[src/rtl/frame_dispatch.sv]
// frame_dispatch: egress-side receiver of the internal frame stream.
// Parses the 2-byte header {len[11:8], portmap}, {len[7:0]}, replicates the
// payload bytes into the per-port data queues, then commits one pointer word
// to every destination port's pointer queue.
//
// Ports:
//   clk, rstn            core clock, asynchronous active-low reset
//   sof, dv, data        incoming frame stream (sof qualified by dv)
//   q_afull[3:0]         data queue i cannot take another full frame
//   ptr_full[3:0]        pointer queue i is full
//   bp0..bp3             registered backpressure per port
//   q_wr[3:0], q_din     data queue write strobes / shared write data
//   ptr_wr[3:0], ptr_din pointer queue write strobes / {0, portmap, count}
//   len_err              pulse: frame shorter than its header length
//   proto_err            pulse: sof outside IDLE or dv lost inside header
//   drop                 pulse: frame had no deliverable destination
`timescale 1ns/1ps
module frame_dispatch #(
    parameter int MAXLEN = 2047,
    parameter int NPORT  = 4
) (
    input  logic             clk,
    input  logic             rstn,
    input  logic             sof,
    input  logic             dv,
    input  logic [7:0]       data,
    input  logic [NPORT-1:0] q_afull,
    input  logic [NPORT-1:0] ptr_full,
    output logic             bp0,
    output logic             bp1,
    output logic             bp2,
    output logic             bp3,
    output logic [NPORT-1:0] q_wr,
    output logic [7:0]       q_din,
    output logic [NPORT-1:0] ptr_wr,
    output logic [15:0]      ptr_din,
    output logic             len_err,
    output logic             proto_err,
    output logic             drop
);
    localparam logic [1:0] S_IDLE   = 2'd0;
    localparam logic [1:0] S_HDR1   = 2'd1;
    localparam logic [1:0] S_DATA   = 2'd2;
    localparam logic [1:0] S_COMMIT = 2'd3;

    logic [1:0]       r_state;
    logic [NPORT-1:0] r_pmap;
    logic [NPORT-1:0] r_mask;
    logic [11:0]      r_len;
    logic [10:0]      r_cnt;

    logic [NPORT-1:0] w_bp;
    logic             w_short;
    logic             w_take;
    logic             w_end;
    logic             w_commit;
    logic             w_perr;

    assign w_bp     = {bp3, bp2, bp1, bp0};
    assign w_short  = {1'b0, r_cnt} < r_len;
    // A byte is stored only while under both the header length and the
    // counter ceiling; everything else is padding or oversize and is dropped.
    assign w_take   = r_state == S_DATA && dv && w_short && {1'b0, r_cnt} < 12'(MAXLEN);
    // The pointer is committed from the first idle cycle after the payload,
    // so the registered ptr_wr is visible during the COMMIT state.
    assign w_end    = r_state == S_DATA && !dv;
    assign w_commit = w_end && r_mask != '0;
    assign w_perr   = (r_state == S_HDR1 && !dv) || (r_state != S_IDLE && dv && sof);

    always_ff @(posedge clk or negedge rstn) begin
        if (!rstn) begin
            {bp3, bp2, bp1, bp0} <= '0;
            q_wr      <= '0;
            q_din     <= '0;
            ptr_wr    <= '0;
            ptr_din   <= '0;
            len_err   <= 1'b0;
            proto_err <= 1'b0;
            drop      <= 1'b0;
            r_state   <= S_IDLE;
            r_pmap    <= '0;
            r_mask    <= '0;
            r_len     <= '0;
            r_cnt     <= '0;
        end else begin
            {bp3, bp2, bp1, bp0} <= q_afull | ptr_full;
            q_wr      <= w_take ? r_mask : '0;
            q_din     <= w_take ? data : '0;
            ptr_wr    <= w_commit ? r_mask : '0;
            ptr_din   <= w_commit ? {1'b0, r_pmap, r_cnt} : '0;
            len_err   <= w_commit && w_short;
            drop      <= w_end && r_mask == '0;
            proto_err <= w_perr;
            case (r_state)
                S_IDLE: begin
                    if (dv && sof) begin
                        r_pmap      <= data[3:0];
                        // Mask is frozen at sof from the bp the upstream just saw.
                        r_mask      <= data[3:0] & ~w_bp;
                        r_len[11:8] <= data[7:4];
                        r_state     <= S_HDR1;
                    end
                end
                S_HDR1: begin
                    if (dv) begin
                        r_len[7:0] <= data;
                        r_cnt      <= '0;
                    end
                    r_state <= dv ? S_DATA : S_IDLE;
                end
                S_DATA: begin
                    if (w_take)
                        r_cnt <= r_cnt + 11'd1;
                    if (!dv)
                        r_state <= S_COMMIT;
                end
                default: r_state <= S_IDLE;
            endcase
        end
    end
endmodule

[config.mk]
export PLATFORM = asap7
export DESIGN_NAME = frame_dispatch
export DESIGN_NICKNAME = d
export VERILOG_FILES = /design/src/rtl/frame_dispatch.sv
export SDC_FILE = /design/constraint.sdc
export NUM_CORES = 1
export LEC_CHECK = 0
export ABC_AREA = 1
export BUFFER_PORTS_ARGS = -buffer_cell BUFx2_ASAP7_75t_R
export CAP_MARGIN = 10
export CELL_PAD_IN_SITES_DETAIL_PLACEMENT = 2
export CELL_PAD_IN_SITES_GLOBAL_PLACEMENT = 2
export CORE_ASPECT_RATIO = 1.25
export CORE_MARGIN = 1.2
export CORE_UTILIZATION = 42
export CORNER = BC
export DETAILED_ROUTE_END_ITERATION = 10
export PLACE_DENSITY_LB_ADDON = 0.1
export SYNTH_ARGS = -nofsm -noshare
export SYNTH_HDL_FRONTEND = slang
export SYNTH_SLANG_ARGS = --single-unit
[constraint.sdc]
# times in ps, capacitances in fF
create_clock -name clk -period 400 [get_ports clk]
set_input_delay 40 -clock clk [delete_from_list [all_inputs] [get_ports clk]]
set_output_delay 40 -clock clk [all_outputs]
set_load 2 [all_outputs]
# After elaboration in Yosys (flattened, before gate mapping)
# Index checks and enable logic that the tools add are counted.
totals:
  ff_bits: 71
  input_bits: 20
  out_inout_bits: 39
  wordCells: 62
op_classes:
  addsub: 1
  bitwise: 3
  muxes: 11
  eq_ne: 6
  order_cmp: 2
  reduce_logical: 22
ops:
  columns: ["op", "count"]
  rows:
  - ["$mux W11", 2]
  - ["$pmux W11 S2", 1]
  - ["$mux W15", 1]
  - ["$lt A11 B12 Y1", 1]
  - ["$add A11 B1 Y11 const B", 1]
  - ["$logic_and A1 B1 Y1", 11]
  - ["$lt A11 B11 Y1 const B", 1]
  - ["$mux W4", 2]
  - ["$mux W8", 1]
  - ["$ne A2 B2 Y1 const B", 4]
  - ["$mux W2", 3]
  - ["$pmux W2 S3", 1]
  - ["$reduce_and A2 Y1", 3]
  - ["$and A4 B4 Y4", 1]
  - ["$logic_not A4 Y1", 1]
  - ["$not A4 Y4", 1]
  - ["$or A4 B4 Y4", 1]
  - ["$reduce_bool A2 Y1", 2]
  - ["$reduce_bool A4 Y1", 1]
  - ["$reduce_and A3 Y1", 1]
  - ["$eq A2 B1 Y1 const B", 1]
  - ["$eq A2 B2 Y1 const B", 1]
  - ["$logic_not A2 Y1", 1]
  - ["$logic_not A1 Y1", 1]
  - ["$logic_or A1 B1 Y1", 1]

# Longest topological paths before layout
# Gate-level depths: netlist (run 1).
depth:
  ltp_word: 6
  depth_mapped: 11

# Worst setup path after synthesis (run 1)
# OpenSTA, ideal clock, no wires.
synth_timing:
  path_type: "register to register"
  start: "register r_cnt[4]"
  end: "register r_cnt[2]"
  required_ps: 385.0
  stages_incl_launch_ff: 11
  arrival_ps: 192.0
  setup_time_ps: 15.0
  n_path_buf: 1
  path_slack_ps: 193.0
  path_cell_list: "DFFASRHQNx1 -> INVx1 -> NAND2x1 -> AOI21x1 -> AOI21x1 -> OAI21x1 -> NOR2x2 -> AOI21x1 -> BUFx12f -> NAND2x2 -> NAND2x2"
synth_via:
  elab_chain_len: 5
  elab_cells_between_ends: 6
  cone_classes: "2 x order compare; 1 x eq/ne; 3 x reduce/logical"
synth_rtl:
  columns: ["element", "line", "text"]
  rows:
  - ["from (decl)", "50", "logic [10:0] r_cnt;"]
  - ["from (signal assigned)", "113", "r_cnt <= r_cnt + 11'd1;"]
  - ["$lt A11 B12 Y1", "60", "assign w_short = {1'b0, r_cnt} < r_len;"]
  - ["$logic_and A1 B1 Y1", "63", "assign w_take = r_state == S_DATA && dv && w_short && {1'b0, r_cnt} < 12'(MAXLEN);"]
  - ["$logic_and A1 B1 Y1 (*)", "63", null]
  - ["$ne A2 B2 Y1 (no source line) (*)", null, null]
  - ["$reduce_and A3 Y1 (no source line) (*)", null, null]
# Mark *: on every way between the ends. The rest lies on a longest branch, timed or not.
# A chain may end at the register's enable or synchronous reset.

# Final worst setup path (run 1)
layout_timing:
  start: "register r_cnt[6]"
  end: "register r_cnt[0]"
# Same word-level chain as after synthesis.

==> results of run 1 <==
cells in the mapped netlist, drive strengths merged:
| library cell | n | area, um^2 |
|---|---|---|
| AOI211 | 1 | 0.175 |
| AND2 | 23 | 2.01 |
| NOR2 | 36 | 3.44 |
| INV | 69 | 3.12 |
| XNOR2 | 7 | 1.15 |
| AND4 | 1 | 0.102 |
| AO22 | 4 | 0.525 |
| AOI21 | 7 | 0.816 |
| BUF | 13 | 1.30 |
| XOR2 | 5 | 0.802 |
| OA21 | 4 | 0.408 |
| TIEHI | 1 | 0.0437 |
| OR2 | 4 | 0.350 |
| AO21 | 21 | 1.84 |
| TIELO | 1 | 0.0437 |
| DFFASRHQN | 71 | 26.9 |
| NAND2 | 44 | 5.25 |
| AND3 | 24 | 2.10 |
| NOR3 | 1 | 0.160 |
| OAI21 | 19 | 2.22 |
cells by family (layout without fill, tap and decap cells):
kind of cell              Yosys count  in the layout  synth area share, %
xor gates and xnor gates           12             12                 3.70
DFF                                71             71                 51.0
AOI/OAI and AO/OA                  56             56                 11.3
other                               2             72                0.166
and+or+nand+nor                   133            133                 25.4
buffers and inverters              82            143                 8.37
flip-flops by register name, summed over array words and instances (netlist names), 4 cells and up:
signal,flops
q_din,8
r_len,12
r_mask,4
r_pmap,4
ptr_wr,4
q_wr,4
r_cnt,11
ptr_din,15
per-layer routing:
layer	track usage, %	wire (um)
M2	15.1	383
M3	16.3	578
M4	2.90	81
M5	2.70	39
M6	0	0
M7	0	0
per-stage QoR:
| stage | setup slack (ps) | cell area (um^2) | power, mW | util [%] |
|---|---|---|---|---|
| after global routing | 129 | 63.5 | 0.852 | 52.6 |
| after floorplan | 193 | 55.8 | 0.581 | - |
| after CTS | 143 | 63.5 | 0.827 | 52.6 |
| final | 139 | 63.5 | 0.820 | 52.6 |
| after global placement | 122 | 61.4 | 0.613 | 50.9 |
| after detailed placement | 147 | 61.7 | 0.625 | 51.1 |
worst max-delay path by stage:
| stage | slack, ps | depth (start not counted) | from | endpoint |
|---|---|---|---|---|
| floorplan | 193 | 10 | r_cnt[4] | r_cnt[2] |
| global placement | 122 | 9 | r_cnt[4] | r_cnt[0] |
| detailed placement | 147 | 9 | r_cnt[6] | r_cnt[0] |
| CTS | 143 | 9 | r_cnt[6] | r_cnt[0] |
| global route | 129 | 9 | r_cnt[6] | r_cnt[0] |
| finish | 139 | 9 | r_cnt[6] | r_cnt[0] |
power groups by stage:
stage	Clock, mW	Sequential, mW	Combinational, mW
6_report	0.202	0.317	0.300
5_1_grt	0.213	0.322	0.317
4_1_cts	0.205	0.318	0.304
2_1_floorplan	0	0.312	0.269
3_3_place_gp	0	0.322	0.291
3_5_place_dp	0	0.324	0.301
area by class of cell:
cell class / count / area (um^2) / area share, %
clock inverter: 3 / 0.277 / 0.436
tie: 72 / 3.15 / 4.96
tap: 90 / 2.62 / 4.13
sequential: 71 / 26.9 / 42.4
multi-input combinational: 201 / 21.3 / 33.6
clock buffer: 12 / 1.56 / 2.46
inverter: 69 / 3.12 / 4.91
timing repair buffer: 59 / 4.51 / 7.10
==> summary.md, run 1 <==
| Metric | Value |
|---|---|
| Status | completed |
| Final wirelength | between 1000 and 1500 um |
| Die area | 186 um^2 |
| Kind of critical path | flip-flop to flip-flop |
| Area Growth Syn to Fin | 20.3% |
| Vias in the first global route | roughly 3400 |
| FF-to-FF Start | r_cnt[6] |
| Die Ht | about 15 um |
| Max-cap violations | 0 |
| Static Leak | ~30 nW |
| Crit path DAT | 293 ps |
| Clock skew | between 3 and 4 ps |
| Max stage delay on crit path | between 60 and 70 ps |
| IO Count | between 50 and 60 |
| Crit Path Max Fanout | 14 |
| CP Capture Type | flip-flop |
| Hold path endpoint | bp3 |
| Hold depth | 2 |
| Filler Cells Inserted | 858 |
| Pint | approximately 500 uW |
| Syn_area_per_cell | 0.148 um^2 |
| Worst path buffer plus inverter count | 1 |
| Worst vdd rail ir drop | around 2.6 mV |
| Crit path required time | roughly 430 ps |
| Largest net degree at the start of global routing | just over 70 |
| Worst hold margin | between 4 and 5 ps |
| CTS root buffer | BUFx4 |
| Final Wtd Congestion | between 0.5 and 0.6 |
| Via/cell ratio | roughly 5.7 |
| Setup bufs post-CTS | 0 |
| Post-synthesis sequential area ratio | approximately 50% |
| CTS tree | built |
| Sequential power share | 38.7% |
| Mapped Cells | ~360 |
| Slew @ Worst Pin | approximately 250 ps |
| Total net switching power | between 300 and 400 uW |
| Worst min-delay path class | input port to flip-flop |
| GRT overflow | 0 |
| CP top delay family | flip-flops |
| Power Dens Cells | between 10000 and 15000 nW/um^2 |
| R2R setup slack | between 100 and 150 ps |
| Starting DRT DRC Count | 49 |
| Htree depth | 3 |
| Die Span X | approximately 12 um |
| Row cnt | 45 |
| Layout cell share with drive strength beyond 1 | between 30% and 40% |
| Core area | roughly 120 um^2 |
| Routed via count | approximately 3300 |
| RSZ-0062 raised after global routing | no |
| Clock Latency Late Sink | about 47 ps |
| Post-Syn Area | approximately 53 um^2 |
| Worst Reg-to-Reg Cells | 9 |
| Tcrit/Tclk final | around 65% |
| Drt first pass iters | 2 |
| Clk pwr share | between 20% and 30% |
| Antenna Nets Post-Route | 0 |
| Fmax | ~3.8 GHz |
| CTS resizes | 0 |
| Cts-stage hold buffer count | 0 |
| Drt drc | 0 |
| Fin. Hold Viols | 0 |
| Gr usage total | approximately 7.6% |
| CTS max path bufs | 2 |
| TNS Setup | 0 ps |
| Clock Sinks | 71 |
| Num CTS Buffers | 9 |
| Nets@finish | around 500 |
| Switching part of the total power | about 40% |
| Starting Density | between 40% and 50% |
| Comb pwr share | between 30 and 40% |
| R2R Path End | r_cnt[0] |
| Synthesis Warnings | 1 |
| Max-slew headroom | between 20 and 25% |
| Max-slew violations | 0 |
| Cells along the critical path | XOR2x2 > NOR2x1 > AOI21x1 > OAI21x1 > NOR2x2 > AOI21x1 > BUFx12f > NAND2x1 > NAND2x1 |
| CP max stage cell | DFFASRHQNx1 |
| IO Port Bufs | 57 |
| Final std cells w/o fill | about 580 |
| Most frequent cells in the layout | DFFASRHQNx1, TIEHIx1, INVx1 |
| Clock transition at the registers of the reported paths | between 15 and 20 ps |
| Number of antenna diodes | 0 |
| Distinct cells, synth | 28 |
| Post-synthesis register bit count | about 70 |
| Global-route wire length before repair | approximately 1800 um |
| # setup viols final | 0 |
| DP Cell Count | roughly 560 |
| Drt wl/cell | around 1.9 um |
| Hold_sp | ptr_full[3] |
| Tmin final | 261 ps |
| Post-DP HPWL | between 800 and 900 um |
| CP Launch Type | flip-flop |
No activity file was read; power rests on OpenSTA's default activity.
==> inputs of run 2 (changes only) <==
CORE_UTILIZATION = 35   (was 42)
clock period = 215 ps   (was 400 ps; I/O delays follow)
==> run 2 against run 1 <==
Compared with the run above:
- first-iteration DRC count decreased by 8.2%
- routed wire length increased by 19%
- critical path depth increased by 1
- worst hold slack got worse by 1.3 ps
- sequential share of layout area decreased by 3.8 points
- final cell count increased by 15%
- non-clock buffer count increased by 77
- largest cell class unchanged
- largest power group is now combinational cells
- highest routed layer unchanged
==> summary.md, run 2 (synthesis gave the netlist of run 1 again) <==
| Metric | Value |
|---|---|
| Top Registers | ptr_din: 15 flops, r_len: 12 flops, r_cnt: 11 flops |
| Final Wtd Congestion | 0.544 (+3.0%) |
| Post-DP HPWL | 926 um (+12%) |
| Htree depth | 3 (unchanged) |
| M2 Use GR | 14.7% (-0.37 points) |
| Row cnt | 50 (+11%) |
| CTS tree | built |
| Die area | 216 um^2 (+16%) |
| Slew @ Worst Pin | 69.3 ps (-182 ps) |
| Core area | 147 um^2 (+22%) |
| Global-route wire length before repair | 2050 um (+16%) |
| Max-slew headroom | 78.3% (+57 points) |
| Power Dens Cells | 22700 nW/um^2 (+76%) |
| Comb pwr share | 40.4% (+3.8 points) |
| Num CTS Buffers | 9 (unchanged) |
| Hold depth | 3 (+1) |
| TNS Setup | 0 ps (unchanged) |
| Drt drc | 0 (unchanged) |
| CP Launch Type | flip-flop |
| Die Span X | 13.4 um (+7.7%) |
| Largest net degree at the start of global routing | 33 (-54%) |
| Drt wl/cell | 1.95 um (+3.7%) |
| Area Growth Syn to Fin | 32.3% |
| Max reg flops | 15 (unchanged) |
| IO Count | 59 (unchanged) |
| Crit path required time | 249 ps (-184 ps) |
| Fin. Hold Viols | 0 (unchanged) |
| Clock Sinks | 71 (unchanged) |
| Final wirelength | 1290 um (+19%) |
| Clock skew | 3.24 ps (+0.185 ps) |
| CTS root buffer | BUFx4 |
| GRT Max-Usage Layer | M3 |
| Status | completed |
| Via/cell ratio | 5.58 (-1.4%) |
| Worst min-delay path class | input port to flip-flop |
| Kind of critical path | flip-flop to flip-flop |
| Clock transition at the registers of the reported paths | 18 ps (about the same) |
| GRT overflow | 0 (unchanged) |
| Reg with most FFs | ptr_din |
| Commonest non-fill, non-tap cell in the layout | BUFx2 |
| Die Ht | 16.1 um (+8.0%) |
| CTS max path bufs | 2 (unchanged) |
| IO Port Bufs | 57 (unchanged) |
| Worst vdd rail ir drop | 6.69 mV (+150%) |
| Gr usage total | 7.64% (+0.025 points) |
| Crit Path Max Fanout | 4 (-10) |
| Routed via count | 3702 (+14%) |
| Worst hold margin | 2.87 ps (-1.33 ps) |
| Worst Reg-to-Reg Cells | 10 (+1) |
| Starting DRT DRC Count | 45 (-8.2%) |
| Switching part of the total power | 39.1% (+0.14 points) |
| Tmin final | 208 ps (-52.4 ps) |
| Clock Latency Late Sink | 48 ps (about the same) |
| Clk pwr share | 22.9% (-1.7 points) |
| Vias in the first global route | 3824 (+11%) |
| Pint | 963 uW (+93%) |
| Starting Density | 35.8% (-7.9 points) |
| Nets@finish | 580 (+15%) |
| Sequential power share | 36.7% (-2.0 points) |
| Power Total | 1.58 mW (+93%) |
| # setup viols final | 0 (unchanged) |
| Antenna Nets Post-Route | 0 (unchanged) |
| Max-cap violations | 0 (unchanged) |
| Crit path DAT | 242 ps (-51 ps) |
| CP Capture Type | flip-flop |
| Most frequent cells in the layout | BUFx2, DFFASRHQNx1, TIEHIx1 |
| Fmax | 4.80 GHz (+25%) |
| M3 Use GR | 17.2% (+0.93 points) |
| M4 Resource Use GR | 2.75% (-0.15 points) |
| Drt first pass iters | 3 (+1) |
| Static Leak | 35.3 nW (+18%) |
| Layout cell share with drive strength beyond 1 | 40.2% (+9.4 points) |
| Filler Cells Inserted | 1013 (+18%) |
| Max-slew violations | 0 (unchanged) |
| Number of antenna diodes | 0 (unchanged) |
| Tcrit/Tclk final | 96.8% (+32 points) |
| Total net switching power | 619 uW (+94%) |
-- run 2: cell types whose count changed in the layout (fill, tap and decap cells not counted), moves of 2 or more --
cell,before,now
BUFx6f,0,3
INVx4,0,3
BUFx2,57,99
BUFx3,1,34
INVx5,2,0
-- run 2: worst max-delay path, stage by stage, from the launching register on --
cell and delay (ps):
DFFASRHQNx1 61, INVx3 17, NAND2x1 10, OAI21x1 12, AOI21x1 9, OAI21x1 17
NOR2x2 13, AOI21x1 14, BUFx3 24, NAND2x2 10, NAND2x2 7
-- run 2: path summary, 6_finish.rpt --
kind | start | slack (ps) | to
worst max register to register | r_cnt[6] | 7 | r_cnt[10]
worst min-delay path | data[5] | 3 | r_len[9]
worst min register to register | bp1 | 40 | r_mask[1]
worst max-delay path | r_cnt[6] | 7 | r_cnt[10]
min in group asynchronous | rstn | 9 | q_din[1]
max in group asynchronous | rstn | 156 | q_wr[1]
-- run 2: repair_timing --
item                                    4_1_cts  5_1_grt
resized for setup                             0        0
endpoints found under the hold margin        46        2
setup buffers                                 0        7
hold buffers                                 40        2
endpoints found under the setup margin        0       21
-- run 2: cell type report --
type                            count  area, um^2  share of cell area, %
Multi-Input combinational cell    201        21.3                   30.6
Inverter                           69        3.12                   4.47
Timing Repair Buffer              136        10.6                   15.2
Tap cell                          100        2.92                   4.18
Clock inverter                      4       0.335                  0.480
Sequential cell                    71        26.9                   38.6
Tie cell                           72        3.15                   4.51
Clock buffer                       11        1.39                   1.98
-- run 2: routing by layer --
metal	wire length, um	up-vias
M7	0	-
M6	0	0
M5	38	0
M4	80	40
M3	727	128
M2	446	2127
M1	-	1407
-- run 2: per-stage QoR --
step	setup WS [ps]	util [%]	cells	cell area (um^2)
detailed placement	6.50	43.7	600	64.4
global route	-0.953	47.4	664	69.8
CTS	2.50	46.9	655	69.0
global placement	11.4	43.7	600	64.4
floorplan	8.01	-	426	55.8
finish	6.83	47.4	664	69.8
-- run 2: power by group through the flow --
stage	registers, mW	logic (mW)	clock network, mW
detailed placement	0.593	0.610	0
CTS	0.583	0.630	0.366
global placement	0.591	0.603	0
floorplan	0.581	0.501	0
finish	0.581	0.639	0.363
global route	0.588	0.672	0.383
==> inputs of run 3 (changes only) <==
ABC_AREA = unset   (was 1)
==> run 3 against run 2 <==
Compared with the run above:
- the run now ends with negative setup slack unresolved
- synthesized cell count fell by 10%
- critical path depth fell by 2
- clock skew rose by 0.33 ps
- sequential share of layout area rose by 2.3 points
- sequential power rose by 5.9%
- global-route usage fell by 0.72 points
- routed wire length fell by 16%
- die area fell by 7.7%
- critical endpoint is now r_cnt[5]
- largest cell class unchanged
==> summary.md, run 3 <==
| Metric | Value |
|---|---|
| Max stage delay on crit path | 53 ps (-7 ps) |
| Clock Latency Late Sink | 48 ps (about the same) |
| DP Cell Count | 560 (-6.7%) |
| Post-Syn Area | 48.0 um^2 (-9.1%) |
| M4 Resource Use GR | 2.44% (-0.31 points) |
| Tmin final | 223 ps (+15.2 ps) |
| Worst path buffer plus inverter count | 1 (-1) |
| Gr usage total | 6.92% (-0.72 points) |
| Slew @ Worst Pin | 91.1 ps (+21.8 ps) |
| Fmax | 4.48 GHz (-6.8%) |
| Total net switching power | 569 uW (-8.0%) |
| Number of antenna diodes | 0 (unchanged) |
| Fin. Hold Viols | 0 (unchanged) |
| Ys async rst share | 100% (unchanged) |
| Htree depth | 3 (unchanged) |
| Core area | 132 um^2 (-10%) |
| Max-slew headroom | 71.5% (-6.8 points) |
| Power Dens Cells | 24300 nW/um^2 (+7.3%) |
| Layout cell share with drive strength beyond 1 | 40.2% (about the same) |
| Switching part of the total power | 35.5% (-3.6 points) |
| # setup viols final | 15 (+15) |
| CTS root buffer | BUFx4 |
| Die Span X | 12.9 um (-3.8%) |
| Worst hold margin | 1.69 ps (-1.18 ps) |
| IO Port Bufs | 57 (unchanged) |
| Global-route wire length before repair | 1760 um (-14%) |
| Comb pwr share | 36.8% (-3.6 points) |
| Drt first pass iters | 3 (unchanged) |
| Clock Sinks | 71 (unchanged) |
| Die area | 199 um^2 (-7.7%) |
| Post-DP HPWL | 806 um (-13%) |
| Area Growth Syn to Fin | 37.3% |
| Top-count cell post-synth | DFFASRHQNx1 |
| Layout Utilization | 49.8% (+2.4 points) |
| Antenna Nets Post-Route | 0 (unchanged) |
| Setup WS pre-CTS | -9.96 ps (-16.5 ps) |
| Row cnt | 47 (-6.0%) |
| Clock skew | 3.57 ps (+0.328 ps) |
| Yosys top cell area share | 56.1% (+5.1 points) |
| Syn_area_per_cell | 0.150 um^2 (+1.1%) |
| Sequential power share | 38.4% (+1.7 points) |
| Post-synth top flop | DFFASRHQNx1 |
| Static Leak | 33.2 nW (-6.1%) |
| GRT overflow | 0 (unchanged) |
| Worst min-delay path class | input port to async pin |
| CTS tree | built |
| Kind of critical path | flip-flop to flip-flop |
| Pint | 1.03 mW (+7.3%) |
| Clk pwr share | 24.8% (+1.9 points) |
| CP Launch Type | flip-flop |
| Post-DP Area | 59.8 um^2 (-7.1%) |
| Max-cap violations | 0 (unchanged) |
| Num CTS Buffers | 9 (unchanged) |
| Max-slew violations | 0 (unchanged) |
| Commonest non-fill, non-tap cell in the layout | BUFx2 |
| Distinct cells, synth | 34 (+21%) |
| Final std cells w/o fill | 621 (-6.5%) |
| Main area contributors after synthesis | DFFASRHQNx1, NOR2x1, INVx1, AO21x1, AND3x1 |
| M3 wire len | 572 um (-21%) |
| PnR worst setup slack | -8.37 ps (-15.2 ps) |
| DRT M2 WL | 421 um (-5.6%) |
| Post-synthesis sequential area ratio | 56.1% (+5.1 points) |
| Synthesis Warnings | 1 (unchanged) |
| Crit path required time | 258 ps (+10 ps) |
| IO Count | 59 (unchanged) |
| Nets@finish | 542 (-6.6%) |
| Largest net degree at the start of global routing | 32 (-3.0%) |
| Vias in the first global route | 3583 (-6.3%) |
| Tcrit/Tclk final | 104% (+7.1 points) |
| Failing checks | negative setup slack |
| Mapped Cells | 320 (-10%) |
| Synth area leader | DFFASRHQNx1 |
| CP Capture Type | flip-flop |
| Drt drc | 0 (unchanged) |
| Drt wl/cell | 1.76 um (-9.7%) |
| Reg with most FFs | ptr_din |
| Final instance area | 65.8 um^2 (-5.7%) |
| Crit path DAT | 267 ps (+25 ps) |
| Most frequent cells in the layout | BUFx2, DFFASRHQNx1, TIEHIx1 |
| CTS max path bufs | 2 (unchanged) |
| Via/cell ratio | 5.53 (-0.76%) |
| CP max stage cell | DFFASRHQNx1 |
| Die Ht | 15.5 um (-4.0%) |
| Worst vdd rail ir drop | 6.32 mV (-5.5%) |
| Routed via count | 3436 (-7.2%) |
| M2 Use GR | 14.6% (-0.068 points) |
| M3 Use GR | 14.5% (-2.7 points) |
| Starting Density | 36.3% (+0.43 points) |
| Crit Path Max Fanout | 6 (+2) |
| Top Registers | ptr_din: 15 flops, r_len: 12 flops, r_cnt: 11 flops |
| Cells along the critical path | OR4x2 > NOR3x2 > AO21x1 > AO31x2 > NOR3x2 > BUFx6f > AO21x1 > AO21x2 |
| Post-synthesis register bit count | 71 (unchanged) |
| Most instantiated cells after synthesis | DFFASRHQNx1, INVx1, NOR2x1, AO21x1, AND3x1 |
| Status | complete, but fails checks |
| Starting DRT DRC Count | 103 (+130%) |
| Max reg flops | 15 (unchanged) |
| WL M4 | 68 um (-15%) |
| TNS Setup | -102 ps (-102 ps) |
| GRT Max-Usage Layer | M2 |
| CP top delay family | compound AO/OA/AOI/OAI gates |
| Final wirelength | 1090 um (-16%) |
| RSZ-0062 raised after global routing | yes |
| Clock transition at the registers of the reported paths | 17 ps (about the same) |
| Final Wtd Congestion | 0.535 (-1.6%) |
| Power Total | 1.60 mW (+1.3%) |
-- run 3: cell type report --
class | instances | area, um^2
Tap cell | 94 | 2.74
Sequential cell | 71 | 26.9
Timing Repair Buffer | 134 | 10.7
Fill cell | 938 | 66.4
Clock inverter | 3 | 0.262
Clock buffer | 13 | 1.74
Inverter | 64 | 2.84
Multi-Input combinational cell | 170 | 17.5
Tie cell | 72 | 3.15
-- run 3: timing repair --
item / CTS / global route
cloned: 1 / 0
setup buffers: 4 / 4
pin swaps: 2 / 12
gates resized for setup: 6 / 7
endpoints found under the setup margin: 13 / 23
hold endpoints to repair: 54 / 8
hold buffers: 32 / 4
-- run 3: cell families (layout without fill, tap and decap cells) --
logic type / after synthesis / in the layout / synth area share (%)
buffers and inverters: 77 / 214 / 8.15
AND/OR/NAND/NOR: 102 / 102 / 19.9
XOR/XNOR: 4 / 4 / 1.37
flip-flops: 71 / 71 / 56.1
other: 2 / 72 / 0.182
adder cells (fa/ha/maj): 1 / 1 / 0.274
AO/OA/AOI/OAI: 63 / 63 / 14.0
-- run 3: worst paths after layout --
path,startpoint,cells after the start,end,slack [ps]
max,r_cnt[3],8,r_cnt[5],-8
min,rstn,3,r_cnt[1],2
max reg2reg,r_cnt[3],8,r_cnt[5],-8
min reg2reg,r_mask[0],1,r_mask[0],42
max in group asynchronous,rstn,4,ptr_din[13],163
min in group clk,data[2],3,q_din[2],3
-- run 3: metal layers --
layer,share of wire [%],vias to the layer above
M1,-,1342
M2,39,1931
M3,52,128
M4,6.2,35
M5,2.7,0
M6,0,0
M7,0,-
-- run 3: power by group through the flow --
stage	Clock [mW]	Sequential [mW]	Combinational [mW]
3_3_place_gp	0	0.625	0.538
3_5_place_dp	0	0.627	0.549
5_1_grt	0.417	0.625	0.620
6_report	0.397	0.615	0.589
2_1_floorplan	0	0.614	0.413
4_1_cts	0.402	0.617	0.578
-- run 3: worst register-to-register path, stage delays in order (launching register included) --
cell	delay [ps]
DFFASRHQNx1	53
OR4x2	41
NOR3x2	12
AO21x1	16
AO31x2	22
NOR3x2	21
BUFx6f	20
AO21x1	17
AO21x2	18
